<file path="config.mk">
export PLATFORM = asap7
export DESIGN_NAME = dmem_arbiter
export DESIGN_NICKNAME = d
export VERILOG_FILES = /design/src/rtl/dmem_arb_pkg.sv /design/src/rtl/dmem_req_check.sv /design/src/rtl/dmem_arbiter.sv
export SDC_FILE = /design/constraint.sdc
export NUM_CORES = 1
export LEC_CHECK = 0
export ABC_AREA = 0
export BUFFER_PORTS_ARGS = -buffer_cell BUFx2_ASAP7_75t_R
export CAP_MARGIN = 20
export CORE_AREA = 0.8 0.8 15.5 15.7
export CORNER = BC
export DETAILED_ROUTE_END_ITERATION = 6
export DIE_AREA = 0 0 16.3 16.5
export GPL_TIMING_DRIVEN = 0
export HOLD_SLACK_MARGIN = 3.0
export PLACE_DENSITY = 0.88
export SKIP_LAST_GASP = 1
export SYNTH_ARGS = -nofsm -noshare
export SYNTH_HDL_FRONTEND = slang
export SYNTH_SLANG_ARGS = --single-unit
</file>
<file path="constraint.sdc">
# times in ps, capacitances in fF
create_clock -name clk_i -period 410 [get_ports clk_i]
set_input_delay 41 -clock clk_i [delete_from_list [all_inputs] [get_ports clk_i]]
set_output_delay 41 -clock clk_i [all_outputs]
set_load 1 [all_outputs]
</file>
<file path="src/rtl/dmem_arb_pkg.sv">
// Shared types for the data-memory arbiter: access sizes, FSM states, grant encoding.
package dmem_arb_pkg;

    localparam logic [2:0] SZ_B = 3'b000;
    localparam logic [2:0] SZ_H = 3'b001;
    localparam logic [2:0] SZ_W = 3'b010;

    typedef enum logic {
        ARB,
        DMA_LOCK
    } state_e;

    typedef enum logic [1:0] {
        GNT_NONE,
        GNT_CPU,
        GNT_DMA
    } gnt_e;

    // Unsupported encodings report 4 so the range check stays conservative.
    function automatic logic [2:0] size_nbytes(input logic [2:0] size);
        case (size)
            SZ_B:    return 3'd1;
            SZ_H:    return 3'd2;
            default: return 3'd4;
        endcase
    endfunction

endpackage

</file>
<file path="src/rtl/dmem_req_check.sv">
// Combinational legality check of one request: supported size and last byte inside memory.
// Zero latency; no flow control.
module dmem_req_check
    import dmem_arb_pkg::*;
#(
    parameter int unsigned MEM_BYTES = 8192
) (
    input  logic [2:0]  i_size,
    input  logic [31:0] i_addr,
    output logic        o_legal
);

    logic        w_size_ok;
    logic [32:0] w_last_byte;

    assign w_size_ok   = (i_size == SZ_B) || (i_size == SZ_H) || (i_size == SZ_W);
    // 33-bit sum so an address near 2^32 cannot wrap back into range.
    assign w_last_byte = {1'b0, i_addr} + {30'd0, size_nbytes(i_size)} - 33'd1;
    assign o_legal     = w_size_ok && (w_last_byte < 33'(MEM_BYTES));

endmodule

</file>
<file path="src/rtl/dmem_arbiter.sv">
// Shares the data-memory port between CPU (priority) and DMA (starvation guard, burst lock).
// Grant/ready is combinational; response is registered one cycle after acceptance.
module dmem_arbiter
    import dmem_arb_pkg::*;
#(
    parameter int unsigned MEM_BYTES = 8192,
    parameter int unsigned MAX_WAIT  = 8,
    parameter int unsigned MAX_BURST = 16
) (
    input  logic        clk_i,
    input  logic        rst_ni,
    input  logic        cpu_valid_i,
    output logic        cpu_ready_o,
    input  logic        cpu_wen_i,
    input  logic [2:0]  cpu_size_i,
    input  logic        cpu_signed_i,
    input  logic [31:0] cpu_addr_i,
    input  logic [31:0] cpu_wdata_i,
    output logic        cpu_rsp_valid_o,
    output logic        cpu_rsp_err_o,
    output logic [31:0] cpu_rsp_rdata_o,
    input  logic        dma_valid_i,
    output logic        dma_ready_o,
    input  logic        dma_wen_i,
    input  logic [2:0]  dma_size_i,
    input  logic        dma_signed_i,
    input  logic [31:0] dma_addr_i,
    input  logic [31:0] dma_wdata_i,
    input  logic        dma_last_i,
    output logic        dma_rsp_valid_o,
    output logic        dma_rsp_err_o,
    output logic [31:0] dma_rsp_rdata_o,
    output logic        mem_wen_o,
    output logic [2:0]  mem_size_o,
    output logic        mem_signed_o,
    output logic [31:0] mem_addr_o,
    output logic [31:0] mem_wdata_o,
    input  logic [31:0] mem_rdata_i
);

    localparam int WW = $clog2(MAX_WAIT + 1);
    localparam int BW = $clog2(MAX_BURST + 1);

    state_e        r_state, w_state_nxt;
    logic [WW-1:0] r_wait_cnt, w_wait_nxt;
    logic [BW-1:0] r_beat_cnt, w_beat_nxt;
    gnt_e          w_gnt;
    logic          w_cpu_legal, w_dma_legal;

    logic          r_cpu_rsp_vld, r_cpu_rsp_err, r_dma_rsp_vld, r_dma_rsp_err;
    logic [31:0]   r_cpu_rsp_dat, r_dma_rsp_dat;

    dmem_req_check #(.MEM_BYTES(MEM_BYTES)) u_cpu_chk (
        .i_size (cpu_size_i),
        .i_addr (cpu_addr_i),
        .o_legal(w_cpu_legal)
    );

    dmem_req_check #(.MEM_BYTES(MEM_BYTES)) u_dma_chk (
        .i_size (dma_size_i),
        .i_addr (dma_addr_i),
        .o_legal(w_dma_legal)
    );

    always_comb begin
        w_gnt       = GNT_NONE;
        w_state_nxt = r_state;
        w_wait_nxt  = r_wait_cnt;
        w_beat_nxt  = r_beat_cnt;
        // Grant is gated by reset so ready and mem_* fall to zero asynchronously.
        if (rst_ni) begin
            if (r_state == DMA_LOCK && dma_valid_i)                  w_gnt = GNT_DMA;
            else if (dma_valid_i && r_wait_cnt >= WW'(MAX_WAIT))     w_gnt = GNT_DMA;
            else if (cpu_valid_i)                                    w_gnt = GNT_CPU;
            else if (dma_valid_i)                                    w_gnt = GNT_DMA;
        end

        if (w_gnt == GNT_DMA) begin
            w_wait_nxt = '0;
            if (r_state == ARB) begin
                if (!dma_last_i && MAX_BURST > 1) begin
                    w_state_nxt = DMA_LOCK;
                    w_beat_nxt  = BW'(1);
                end
            end else begin
                w_beat_nxt = r_beat_cnt + BW'(1);
                if (dma_last_i || w_beat_nxt >= BW'(MAX_BURST)) begin
                    w_state_nxt = ARB;
                    w_beat_nxt  = '0;
                end
            end
        end else begin
            if (!dma_valid_i)                       w_wait_nxt = '0;
            else if (r_wait_cnt < WW'(MAX_WAIT))    w_wait_nxt = r_wait_cnt + WW'(1);
            // Not granting DMA while locked means dma_valid dropped: release the lock.
            if (r_state == DMA_LOCK) begin
                w_state_nxt = ARB;
                w_beat_nxt  = '0;
            end
        end
    end

    always_comb begin
        mem_wen_o    = 1'b0;
        mem_size_o   = '0;
        mem_signed_o = 1'b0;
        mem_addr_o   = '0;
        mem_wdata_o  = '0;
        case (w_gnt)
            GNT_CPU: begin
                mem_wen_o    = cpu_wen_i & w_cpu_legal;
                mem_size_o   = cpu_size_i;
                mem_signed_o = cpu_signed_i;
                mem_addr_o   = cpu_addr_i;
                mem_wdata_o  = cpu_wdata_i;
            end
            GNT_DMA: begin
                mem_wen_o    = dma_wen_i & w_dma_legal;
                mem_size_o   = dma_size_i;
                mem_signed_o = dma_signed_i;
                mem_addr_o   = dma_addr_i;
                mem_wdata_o  = dma_wdata_i;
            end
            default: ;
        endcase
    end

    assign cpu_ready_o = (w_gnt == GNT_CPU);
    assign dma_ready_o = (w_gnt == GNT_DMA);

    always_ff @(posedge clk_i or negedge rst_ni) begin
        if (!rst_ni) begin
            r_state       <= ARB;
            r_wait_cnt    <= '0;
            r_beat_cnt    <= '0;
            r_cpu_rsp_vld <= 1'b0;
            r_cpu_rsp_err <= 1'b0;
            r_cpu_rsp_dat <= '0;
            r_dma_rsp_vld <= 1'b0;
            r_dma_rsp_err <= 1'b0;
            r_dma_rsp_dat <= '0;
        end else begin
            r_state       <= w_state_nxt;
            r_wait_cnt    <= w_wait_nxt;
            r_beat_cnt    <= w_beat_nxt;
            r_cpu_rsp_vld <= (w_gnt == GNT_CPU);
            r_dma_rsp_vld <= (w_gnt == GNT_DMA);
            if (w_gnt == GNT_CPU) begin
                r_cpu_rsp_err <= ~w_cpu_legal;
                r_cpu_rsp_dat <= (w_cpu_legal && !cpu_wen_i) ? mem_rdata_i : '0;
            end
            if (w_gnt == GNT_DMA) begin
                r_dma_rsp_err <= ~w_dma_legal;
                r_dma_rsp_dat <= (w_dma_legal && !dma_wen_i) ? mem_rdata_i : '0;
            end
        end
    end

    assign cpu_rsp_valid_o = r_cpu_rsp_vld;
    assign cpu_rsp_err_o   = r_cpu_rsp_err;
    assign cpu_rsp_rdata_o = r_cpu_rsp_dat;
    assign dma_rsp_valid_o = r_dma_rsp_vld;
    assign dma_rsp_err_o   = r_dma_rsp_err;
    assign dma_rsp_rdata_o = r_dma_rsp_dat;

endmodule
</file>
==> summary.md, run 1 <==
| Metric | Value |
|---|---|
| Yosys reg bits | `77` |
| Clock root buffer | `BUFx4` |
| Nets | `1,523` |
| Max Transition Viols Final | `0` |
| Required time of the critical path | `~370 ps` |
| CP peak stage delay | `between 30 and 40 ps` |
| Core area | `218.1 sq um` |
| # placed instances | `roughly 1,400` |
| Flop pwr share | `about a quarter` |
| Post-Synthesis Cells | `just under 1,000` |
| CP Cell Sequence | `BUFx2, BUFx2, BUFx16f, BUFx16f, NAND2x1, AO21x1, INVx1, AND4x1, AND4x2, AND5x1, AND4x2, AO32x1, BUFx2` |
| Distinct cells, synth | `46` |
| Final instance area | `roughly 150 sq um` |
| Fraction of layout cells with a size suffix above 1 | `between 40% and 50%` |
| Vias per cell | `7.895` |
| Fmax | `between 2000 and 3000 MHz` |
| Initial Util | `roughly 55%` |
| Final Wtd Congestion | `about 0.65` |
| Highest routed layer | `M6` |
| Postcts setup bufs | `0` |
| Tot Pwr | `approximately 670 uW` |
| Setup Skew | `between 4 and 5 ps` |
| I/O pin cnt | `314` |
| Total track usage | `15.50%` |
| CTS tree | `built` |
| Arrival time worst endpoint | `approximately 340 ps` |
| Crit-path most repeated cell | `BUFx2` |
| Sw Pwr | `between 200 and 300 uW` |
| Mean Syn Cell Area | `0.1253 sq um` |
| Die Width | `about 16 microns` |
| IR drop worst, VDD | `approximately 2.1 mV` |
| M2 WL | `between 1000 and 1500 microns` |
| Row Count | `55` |
| Starting DRC count in detailed routing | `293` |
| # DRC | `0` |
| Clock Path Buffers | `2` |
| CTS sink count | `77` |
| HP Class | `input pin to flop` |
| M4 WL post-DR | `just under 700 microns` |
| Sequential fraction of the synthesis area | `approximately a quarter` |
| Largest net degree at the start of global routing | `36` |
| Pre-antenna DRT Iters | `4` |
| Min Tclk post-route | `around 380 ps` |
| CP Class | `input pin to output pin` |
| Synthesized cell area | `120.8 sq um` |
| Number of global-route vias before repair | `10,353` |
| RSZ-0062 raised after global routing | `no` |
| DP Wirelength | `2965 microns` |
| H-Tree Depth | `3` |
| Buf/Inv on CP | `6` |
| Fin crit share | `slightly above 90%` |
| First-pass GRT wire length | `roughly 5300 microns` |
| P_int | `roughly 390 uW` |
| Die height | `approximately 17 microns` |
| Area grow syn2layout | `25.05%` |
| Max stage delay cell, worst path | `AND4x2` |
| M3 wire length | `1649 microns` |
| Final hold vios | `0` |
| Worst Path Max Fanout | `35` |
| Diodes inserted | `0` |
| Die area | `roughly 270 sq um` |
| PnR worst setup slack | `approximately 30 ps` |
| Pleak | `approximately 0.084 uW` |
| Clock share of power | `26.8%` |
| Endpoint type of the worst setup path | `output pin` |
| Delay-heaviest family, CP | `simple AND/OR/NAND/NOR gates` |
| PortBufs | `slightly below 300` |
| Worst skew pair latency | `between 40 and 50 ps` |
| Switching part of the total | `around two fifths` |
| Num CTS Buffers | `9` |
| Total wire length after detailed routing | `between 3000 and 4000 microns` |
| Logic pwr share | `48.8%` |
| Global route overflow | `0` |
| Crit path launch type | `input pin` |
| Endpoints failing setup | `0` |
| ANT nets after route | `0` |
| PwrDens | `roughly 4500 nW/um^2` |
| Slew headroom | `81.43%` |
| Routed length per instance | `around 2.4 microns` |
| Yosys warnings | `1` |
| Clock slew seen by the registers of the worst setup and hold paths | `18 ps` |
| Worst Tran Pin Value | `59.42 ps` |
| Status | `completed` |
| Via count | `about 12,000` |
| Layout Cells excl Fill | `about 1,500` |
| DP Area | `149.2 sq um` |
| Dpl ws | `approximately 24 ps` |
| Max cap viols | `0` |
| Hold Worst Slack | `7.750 ps` |
==> Yosys cell counts (all sizes together) <==
cell         n  area share (%)
AND4        55             4.7
AO221        2            0.24
NOR2        45             3.3
TIEHI        1           0.036
NAND3        6            0.80
AO32        49             5.1
AO22       106              12
OA211        6            0.58
AO21        45             3.3
AO31         4            0.77
OA31         5            0.91
XOR2        18             2.4
OA222        1            0.14
OR3         25             1.8
XNOR2       36             4.8
AOI211       4            0.58
OA22         3            0.36
AOI21       30             2.9
AOI22        4            0.48
OR4         25             2.1
OAI22        3            0.36
NAND2       23             1.7
AOI221       3            0.51
OR5         11             1.1
OA21        26             2.2
BUF         97             7.0
AO222        1            0.14
OAI21       18             1.7
NOR3        18             2.4
OR2         13            0.94
AND5        17             1.8
INV        128             4.6
AND2        23             1.7
DFFASRHQN   77              24
AND3        36             2.6
==> registers in the layout, summed over array words and instances, names as in the netlist <==
| signal | count |
|---|---|
| dma_rsp_err_o | 1 |
| r_state | 1 |
| r_beat_cnt | 4 |
| cpu_rsp_err_o | 1 |
| cpu_rsp_rdata_o | 32 |
| dma_rsp_rdata_o | 32 |
| dma_rsp_valid_o | 1 |
| cpu_rsp_valid_o | 1 |
| r_wait_cnt | 4 |
==> cells in the final DEF (no fill, tap or decap), types with 4 or more instances in the layout <==
master | netlist | routed
AND2x2 | 23 | 23
AND3x1 | 36 | 36
AND4x1 | 51 | 51
AND4x2 | 4 | 4
AND5x1 | 16 | 16
AO21x1 | 45 | 45
AO22x1 | 77 | 77
AO22x2 | 29 | 29
AO31x2 | 4 | 4
AO32x1 | 20 | 20
AO32x2 | 29 | 29
AOI211x1 | 4 | 4
AOI21x1 | 30 | 30
AOI22x1 | 4 | 4
BUFx2 | 54 | 349
BUFx3 | 26 | 26
BUFx4 | 0 | 9
BUFx4f | 8 | 8
BUFx6f | 9 | 9
DFFASRHQNx1 | 77 | 77
INVx1 | 128 | 128
NAND2x1 | 23 | 23
NAND3x1 | 6 | 6
NOR2x1 | 45 | 45
NOR3x1 | 18 | 18
OA211x2 | 6 | 6
OA21x2 | 26 | 26
OA31x2 | 5 | 5
OAI21x1 | 18 | 18
OR2x2 | 13 | 13
OR3x1 | 24 | 24
OR4x1 | 24 | 24
OR5x1 | 11 | 11
TIEHIx1 | 1 | 77
XNOR2x2 | 35 | 35
XOR2x2 | 17 | 17
==> power groups by stage <==
stage / Combinational, uW / Sequential (uW) / Clock (uW)
3_3_place_gp: 319 / 169 / 0
3_5_place_dp: 324 / 169 / 0
4_1_cts: 325 / 164 / 180
2_1_floorplan: 230 / 169 / 0
5_1_grt: 341 / 164 / 190
6_report: 328 / 164 / 181
==> worst reg2reg max path, stage by stage, from the launching register on <==
cell         delay (ps)
DFFASRHQNx1          57
AND2x2               26
AO21x1               17
INVx1                25
AND4x1               30
AND4x2               25
AND5x1               29
AND4x2               38
BUFx6f               21
AO32x2               22
==> path summary, 6_finish.rpt <==
path | start | slack, ps | cells after the start | endpoint
setup / recovery | rst_ni | 30 | 13 | mem_wen_o
setup reg to reg | r_state | 108 | 9 | dma_rsp_rdata_o[13]
min in group asynchronous | rst_ni | 10 | 3 | cpu_rsp_rdata_o[27]
max in group asynchronous | rst_ni | 350 | 4 | cpu_rsp_valid_o
hold reg to reg | cpu_rsp_err_o | 39 | 1 | cpu_rsp_err_o
hold / removal | mem_rdata_i[17] | 8 | 2 | dma_rsp_rdata_o[17]
==> per-stage QoR <==
step                      TNS (ps)  util, %
final                            0    69.23
after global routing             0    69.23
after CTS                        0    69.16
after detailed placement         0    68.41
after global placement      -5.557    68.12
after floorplan                  0        -
==> cell type report <==
type	instances	area (sq um)
inverters	128	5.599
multi-input cells	661	77.46
plain buffers	97	8.456
flip-flops and latches	77	29.19
repair buffers	297	22.15
fillers	1126	67.11
tie cells	77	3.368
well taps	110	3.208
clock inverters	5	0.4228
clock buffers	10	1.152
==> kinds of logic (layout without fill, tap and decap cells) <==
kind of cell / count (synthesis) / after routing / synth area share, %
AOI/OAI and AO/OA: 310 / 310 / 32.13
buffers and inverters: 225 / 537 / 11.64
DFF: 77 / 77 / 24.17
other: 1 / 77 / 0.03622
xor gates and xnor gates: 54 / 54 / 7.196
and+or+nand+nor: 297 / 297 / 24.82
==> repair_timing <==
action / 4_1_cts / 5_1_grt
setup endpoints to repair: 0 / 1
hold endpoints to repair: 15 / 16
gates resized for setup: 0 / 0
hold buffers: 1 / 3
==> routing by layer <==
layer	global-route usage [%]	vias to the layer above
M1	-	4244
M2	33.28	5992
M3	31.37	1146
M4	7.280	157
M5	3.988	4
M6	0	0
M7	0	-
(Power assumes the default switching activity.)
==> run 2: changes to the inputs <==
--- a/config.mk
+++ b/config.mk
@@ -6,7 +6,7 @@
 export NUM_CORES = 1
 export LEC_CHECK = 0
 export ABC_AREA = 0
-export BUFFER_PORTS_ARGS = -buffer_cell BUFx2_ASAP7_75t_R
+export BUFFER_PORTS_ARGS = -buffer_cell BUFx3_ASAP7_75t_R
 export CAP_MARGIN = 20
 export CORE_AREA = 0.8 0.8 15.5 15.7
 export CORNER = BC
==> run 2 against run 1 <==
Compared with the run above:
- combinational power rose by 5%
- worst hold slack worse by 0.91 ps
- non-clock buffer count shrank 2
- global-route usage grew 0.38 points
- clock-buffer cell count grew 3
- total power increased by 4.2%
- clock power increased by 5%
- critical path type unchanged
- largest power group unchanged
- highest routed layer is now M5
==> summary.md, run 2 (synthesis results as in run 1) <==
| Metric | Value |
|---|---|
| # DRC | `0` |
| Fill count | `around 1,200` |
| Worst Path Max Fanout | `49` |
| Dpl ws | `39.75 ps` |
| Pre-antenna DRT Iters | `4` |
| Postcts setup bufs | `0` |
| Initial Util | `55.36%` |
| PnR worst setup slack | `between 10 and 15 ps` |
| Final Wtd Congestion | `between 0.6 and 0.7` |
| Clock root buffer | `BUFx4` |
| IR drop worst, VDD | `1.990 mV` |
| Max cap viols | `0` |
| DP Area | `between 150 and 200 sq um` |
| Nets | `around 1,500` |
| Most common cell after layout, fill and taps aside | `BUFx3` |
| Final instance area | `155.0 sq um` |
| CTS sink count | `77` |
| ANT nets after route | `0` |
| CP Class | `input pin to output pin` |
| Die Width | `approximately 16 microns` |
| Row Count | `55` |
| Post-route setup TNS | `0 ps` |
| RSZ-0062 raised after global routing | `no` |
| Routed length per instance | `approximately 2.5 microns` |
| Global route overflow | `0` |
| Area grow syn2layout | `28.39%` |
| DP Wirelength | `~3100 microns` |
| Endpoint type of the worst setup path | `output pin` |
| PwrDens | `approximately 4500 nW/um^2` |
| Hold Worst Slack | `~7 ps` |
| Core area | `218.1 sq um` |
| Num CTS Buffers | `9` |
| Total wire length after detailed routing | `around 3600 microns` |
| Clock Path Buffers | `2` |
| Status | `completed` |
| I/O pin cnt | `between 300 and 400` |
| Min Tclk post-route | `around 400 ps` |
| Worst skew pair latency | `47 ps` |
| Final hold vios | `0` |
| First-pass GRT wire length | `approximately 5400 microns` |
| Crit path launch type | `input pin` |
| Total track usage | `15.88%` |
| Fin crit share | `a little over nine tenths` |
| Required time of the critical path | `369 ps` |
| Diodes inserted | `0` |
| Endpoints failing setup | `0` |
| Starting DRC count in detailed routing | `just over 300` |
| HP Class | `input pin to async pin` |
| Largest net degree at the start of global routing | `50` |
| Arrival time worst endpoint | `about 350 ps` |
| H-Tree Depth | `3` |
| FF-to-FF path depth | `9` |
| Tot Pwr | `about 700 uW` |
| Die height | `~17 microns` |
| Worst Tran Pin Value | `81.17 ps` |
| Setup Skew | `between 2 and 3 ps` |
| PortBufs | `a little under 300` |
| Max Transition Viols Final | `0` |
| Die area | `269.0 sq um` |
| Slew headroom | `between 70 and 80%` |
| Number of global-route vias before repair | `10,316` |
| CTS tree | `built` |
| Fraction of layout cells with a size suffix above 1 | `~45%` |
| Pleak | `between 0.09 and 0.1 uW` |
| Commonest non-fill, non-tap cells in the layout | `BUFx3, INVx1, AO22x1, DFFASRHQNx1, TIEHIx1` |
| Vias per cell | `7.885` |
| Fmax | `~2500 MHz` |
| Clock slew seen by the registers of the worst setup and hold paths | `between 15 and 20 ps` |
| Via count | `11,520` |
run 2: changes by cell type in the layout (fill, tap and decap cells not counted), sizes merged:
| cell | delta |
|---|---|
| INV | -2 |
| BUF | +1 |
run 2: worst paths after layout:
| path | startpoint | endpoint | slack, ps |
|---|---|---|---|
| max in group asynchronous | rst_ni | r_state | 337 |
| min reg2reg | cpu_rsp_err_o | cpu_rsp_err_o | 40 |
| max reg2reg | r_state | dma_rsp_rdata_o[31] | 107 |
| max | rst_ni | mem_wen_o | 14 |
| min in group clk_i | mem_rdata_i[19] | dma_rsp_rdata_o[19] | 8 |
| min | rst_ni | cpu_rsp_rdata_o[28] | 7 |
run 2: critical path: stages:
cell     delay [ps]
BUFx2            10
BUFx3            32
BUFx16f          28
NAND2x1          10
AO21x1           19
INVx1            27
AND4x1           29
AND4x2           25
AND5x1           28
AND4x2           38
AO32x1           24
BUFx3            14
run 2: cell type report:
type / count / area (sq um) / share of cell area, %
multi-input combinational: 661 / 77.46 / 49.97
clock buffer: 13 / 1.516 / 0.9781
tap: 110 / 3.208 / 2.069
buffer: 97 / 8.456 / 5.455
sequential: 77 / 29.19 / 18.83
inverter: 128 / 5.599 / 3.611
tie: 77 / 3.368 / 2.172
clock inverter: 3 / 0.2187 / 0.1411
timing repair buffer: 295 / 26.01 / 16.78
run 2: what timing repair did:
item                                   in CTS  in global routing
endpoints found under the hold margin      14                  1
resized for setup                           0                  0
hold buffers                                1                  1
run 2: metrics by stage:
| stage | std cells | util, % |
|---|---|---|
| 2_1_floorplan | 1040 | - |
| 4_1_cts | 1460 | 71.04 |
| 3_5_place_dp | 1443 | 70.21 |
| 3_3_place_gp | 1442 | 70.07 |
| 5_1_grt | 1461 | 71.08 |
| 6_report | 1461 | 71.08 |
run 2: metal layers:
metal | vias to the layer above | wire, microns | share of wire [%] | global-route usage [%]
M1 | 4240 | - | - | -
M2 | 6089 | 1059 | 29 | 34.22
M3 | 1065 | 1754 | 49 | 33.44
M4 | 126 | 673 | 19 | 6.677
M5 | 0 | 116 | 3.2 | 3.003
M6 | 0 | 0 | 0 | 0
M7 | - | 0 | 0 | 0
run 2: report_power, final:
group	total, uW	internal, uW	switching [uW]	leakage [uW]
clock	190	91.8	98.5	0.00133
sequential	164	161	3.59	0.00776
combinational	346	175	172	0.0817
==> run 3: changes to the inputs <==
--- a/config.mk
+++ b/config.mk
@@ -8,10 +8,10 @@
 export ABC_AREA = 0
 export BUFFER_PORTS_ARGS = -buffer_cell BUFx3_ASAP7_75t_R
 export CAP_MARGIN = 20
-export CORE_AREA = 0.8 0.8 15.5 15.7
+export CORE_AREA = 1 1 15.7 15.9
 export CORNER = BC
 export DETAILED_ROUTE_END_ITERATION = 6
-export DIE_AREA = 0 0 16.3 16.5
+export DIE_AREA = 0 0 16.7 16.9
 export GPL_TIMING_DRIVEN = 0
 export HOLD_SLACK_MARGIN = 3.0
 export PLACE_DENSITY = 0.88
==> run 3 against run 2 <==
Compared with the run above:
- sequential share of layout area about the same
- wire length up 2.2%
- die area up 4.9%
- total power up 3.2%
- worst hold slack better by 0.23 ps
- setup slack worse by 2.5 ps
- clock power up 12%
- critical path depth unchanged
- non-clock buffer count unchanged
- largest power group unchanged
- highest routed layer unchanged
==> summary.md, run 3 (synthesis results as in run 1) <==
| Metric | Value |
|---|---|
| Fmax | `between 2000 and 3000 MHz` |
| Clock Path Buffers | `2` |
| PwrDens | `roughly 4700 nW/um^2` |
| H-Tree Depth | `3` |
| Initial Util | `56.59%` |
| Num CTS Buffers | `9` |
| Final Wtd Congestion | `around 0.61` |
| Fraction of layout cells with a size suffix above 1 | `~45%` |
| Die height | `between 15 and 20 microns` |
| Min Tclk post-route | `roughly 400 ps` |
| IR drop worst, VDD | `around 1.9 mV` |
| Final hold vios | `0` |
| Max Transition Viols Final | `0` |
| Setup Skew | `about 2.2 ps` |
| Pre-antenna DRT Iters | `4` |
| Die area | `approximately 280 sq um` |
| Endpoint type of the worst setup path | `output pin` |
| CTS sink count | `77` |
| Max cap viols | `0` |
| Starting DRC count in detailed routing | `about 300` |
| ANT nets after route | `0` |
| Routed length per instance | `~2.5 microns` |
| Total track usage | `15.47%` |
| Worst Path Max Fanout | `between 50 and 60` |
| Multi-input gate area | `77.46 sq um` |
| RSZ-0062 raised after global routing | `no` |
| Diodes inserted | `0` |
| Clock slew seen by the registers of the worst setup and hold paths | `about 18 ps` |
| I/O pin cnt | `314` |
| Number of global-route vias before repair | `approximately 10,000` |
| Post-route setup TNS | `0 ps` |
| Endpoints failing setup | `0` |
| Row Count | `54` |
| Total wire length after detailed routing | `roughly 3700 microns` |
| Via count | `11,637` |
| Status | `completed` |
| # DRC | `0` |
| Commonest non-fill, non-tap cells in the layout | `BUFx3, INVx1, AO22x1, DFFASRHQNx1, TIEHIx1` |
| Global route overflow | `0` |
| Resized Gates After CTS | `0` |
| DP Wirelength | `3067 microns` |
| Pleak | `around 0.091 uW` |
| Core area | `approximately 210 sq um` |
| Tot Pwr | `approximately 720 uW` |
| Worst skew pair latency | `between 40 and 50 ps` |
| CP Class | `input pin to output pin` |
| Arrival time worst endpoint | `approximately 360 ps` |
| Clock root buffer | `BUFx4` |
| Nets | `roughly 1,500` |
| Storage cell area | `a little under 30 sq um` |
| Required time of the critical path | `approximately 370 ps` |
| Largest net degree at the start of global routing | `between 50 and 60` |
| Hold Worst Slack | `between 7 and 8 ps` |
| CTS tree | `built` |
| Area grow syn2layout | `28.51%` |
| Most common cell after layout, fill and taps aside | `BUFx3` |
| Fill count | `between 1,000 and 1,500` |
| Die Width | `16.70 microns` |
| Slew headroom | `around 69%` |
| PortBufs | `approximately 290` |
| Crit path launch type | `input pin` |
| Worst Tran Pin Value | `around 100 ps` |
| First-pass GRT wire length | `about 5600 microns` |
| Fin crit share | `between 90% and 100%` |
| HP Class | `input pin to flop` |
| Vias per cell | `between 7 and 8` |
run 3: cell types whose count changed in the layout (fill, tap and decap cells not counted):
cell / change
BUFx8: -2
BUFx12: +3
INVx3: -1
BUFx2: -1
run 3: cell type report:
cell class / instances / area share [%]
Multi-Input combinational cell: 661 / 49.92
Sequential cell: 77 / 18.81
Timing Repair Buffer: 295 / 16.76
Buffer: 97 / 5.450
Inverter: 128 / 3.608
Tie cell: 77 / 2.170
Tap cell: 108 / 2.030
Clock buffer: 13 / 1.156
Clock inverter: 2 / 0.09396
run 3: through the flow:
stage                     util, %  instances  cell area [sq um]  setup WS (ps)
after global placement      71.60       1440              152.8          28.23
after global routing        72.73       1458              155.2          9.956
after CTS                   72.69       1457              155.1          27.74
final                       72.73       1458              155.2          11.52
after floorplan                 -       1040              124.1          93.22
after detailed placement    71.75       1441              153.1          40.63
run 3: where the power goes:
| part | leakage [uW] | internal, uW | total [uW] | switching [uW] |
|---|---|---|---|---|
| Combinational | 0.0817 | 175 | 347 | 172 |
| Sequential | 0.00776 | 161 | 164 | 3.63 |
| Clock | 0.00162 | 115 | 212 | 97.4 |
| Total | 0.0910 | 450 | 723 | 273 |
run 3: repair_timing:
action / in CTS / in global routing
setup buffers: 0 / 0
hold buffers: 1 / 1
hold endpoints to repair: 24 / 2
run 3: metal layers:
| layer | global-route usage, % | vias up | wire length (microns) |
|---|---|---|---|
| M7 | 0 | - | 0 |
| M6 | 0 | 0 | 0 |
| M5 | 3.920 | 0 | 126 |
| M4 | 6.858 | 108 | 668 |
| M3 | 31.93 | 1126 | 1772 |
| M2 | 32.71 | 6161 | 1118 |
| M1 | - | 4242 | - |
run 3: worst max-delay path: stages:
cell     delay [ps]
BUFx2            11
BUFx3            31
BUFx16f          27
NAND2x1          11
AO21x1           20
INVx1            25
AND4x1           29
AND4x2           25
AND5x1           29
AND4x2           37
AO32x1           24
BUFx3            14
run 3: final timing paths:
kind                                  endpoint  depth (start not counted)  slack [ps]             from
max in group asynchronous        r_beat_cnt[0]                          3         332           rst_ni
max                                  mem_wen_o                         12          12           rst_ni
max reg2reg                 dma_rsp_rdata_o[8]                          9         107          r_state
min reg2reg                      cpu_rsp_err_o                          1          40    cpu_rsp_err_o
min in group asynchronous  cpu_rsp_rdata_o[15]                          2           8           rst_ni
min                        dma_rsp_rdata_o[17]                          2           7  mem_rdata_i[17]
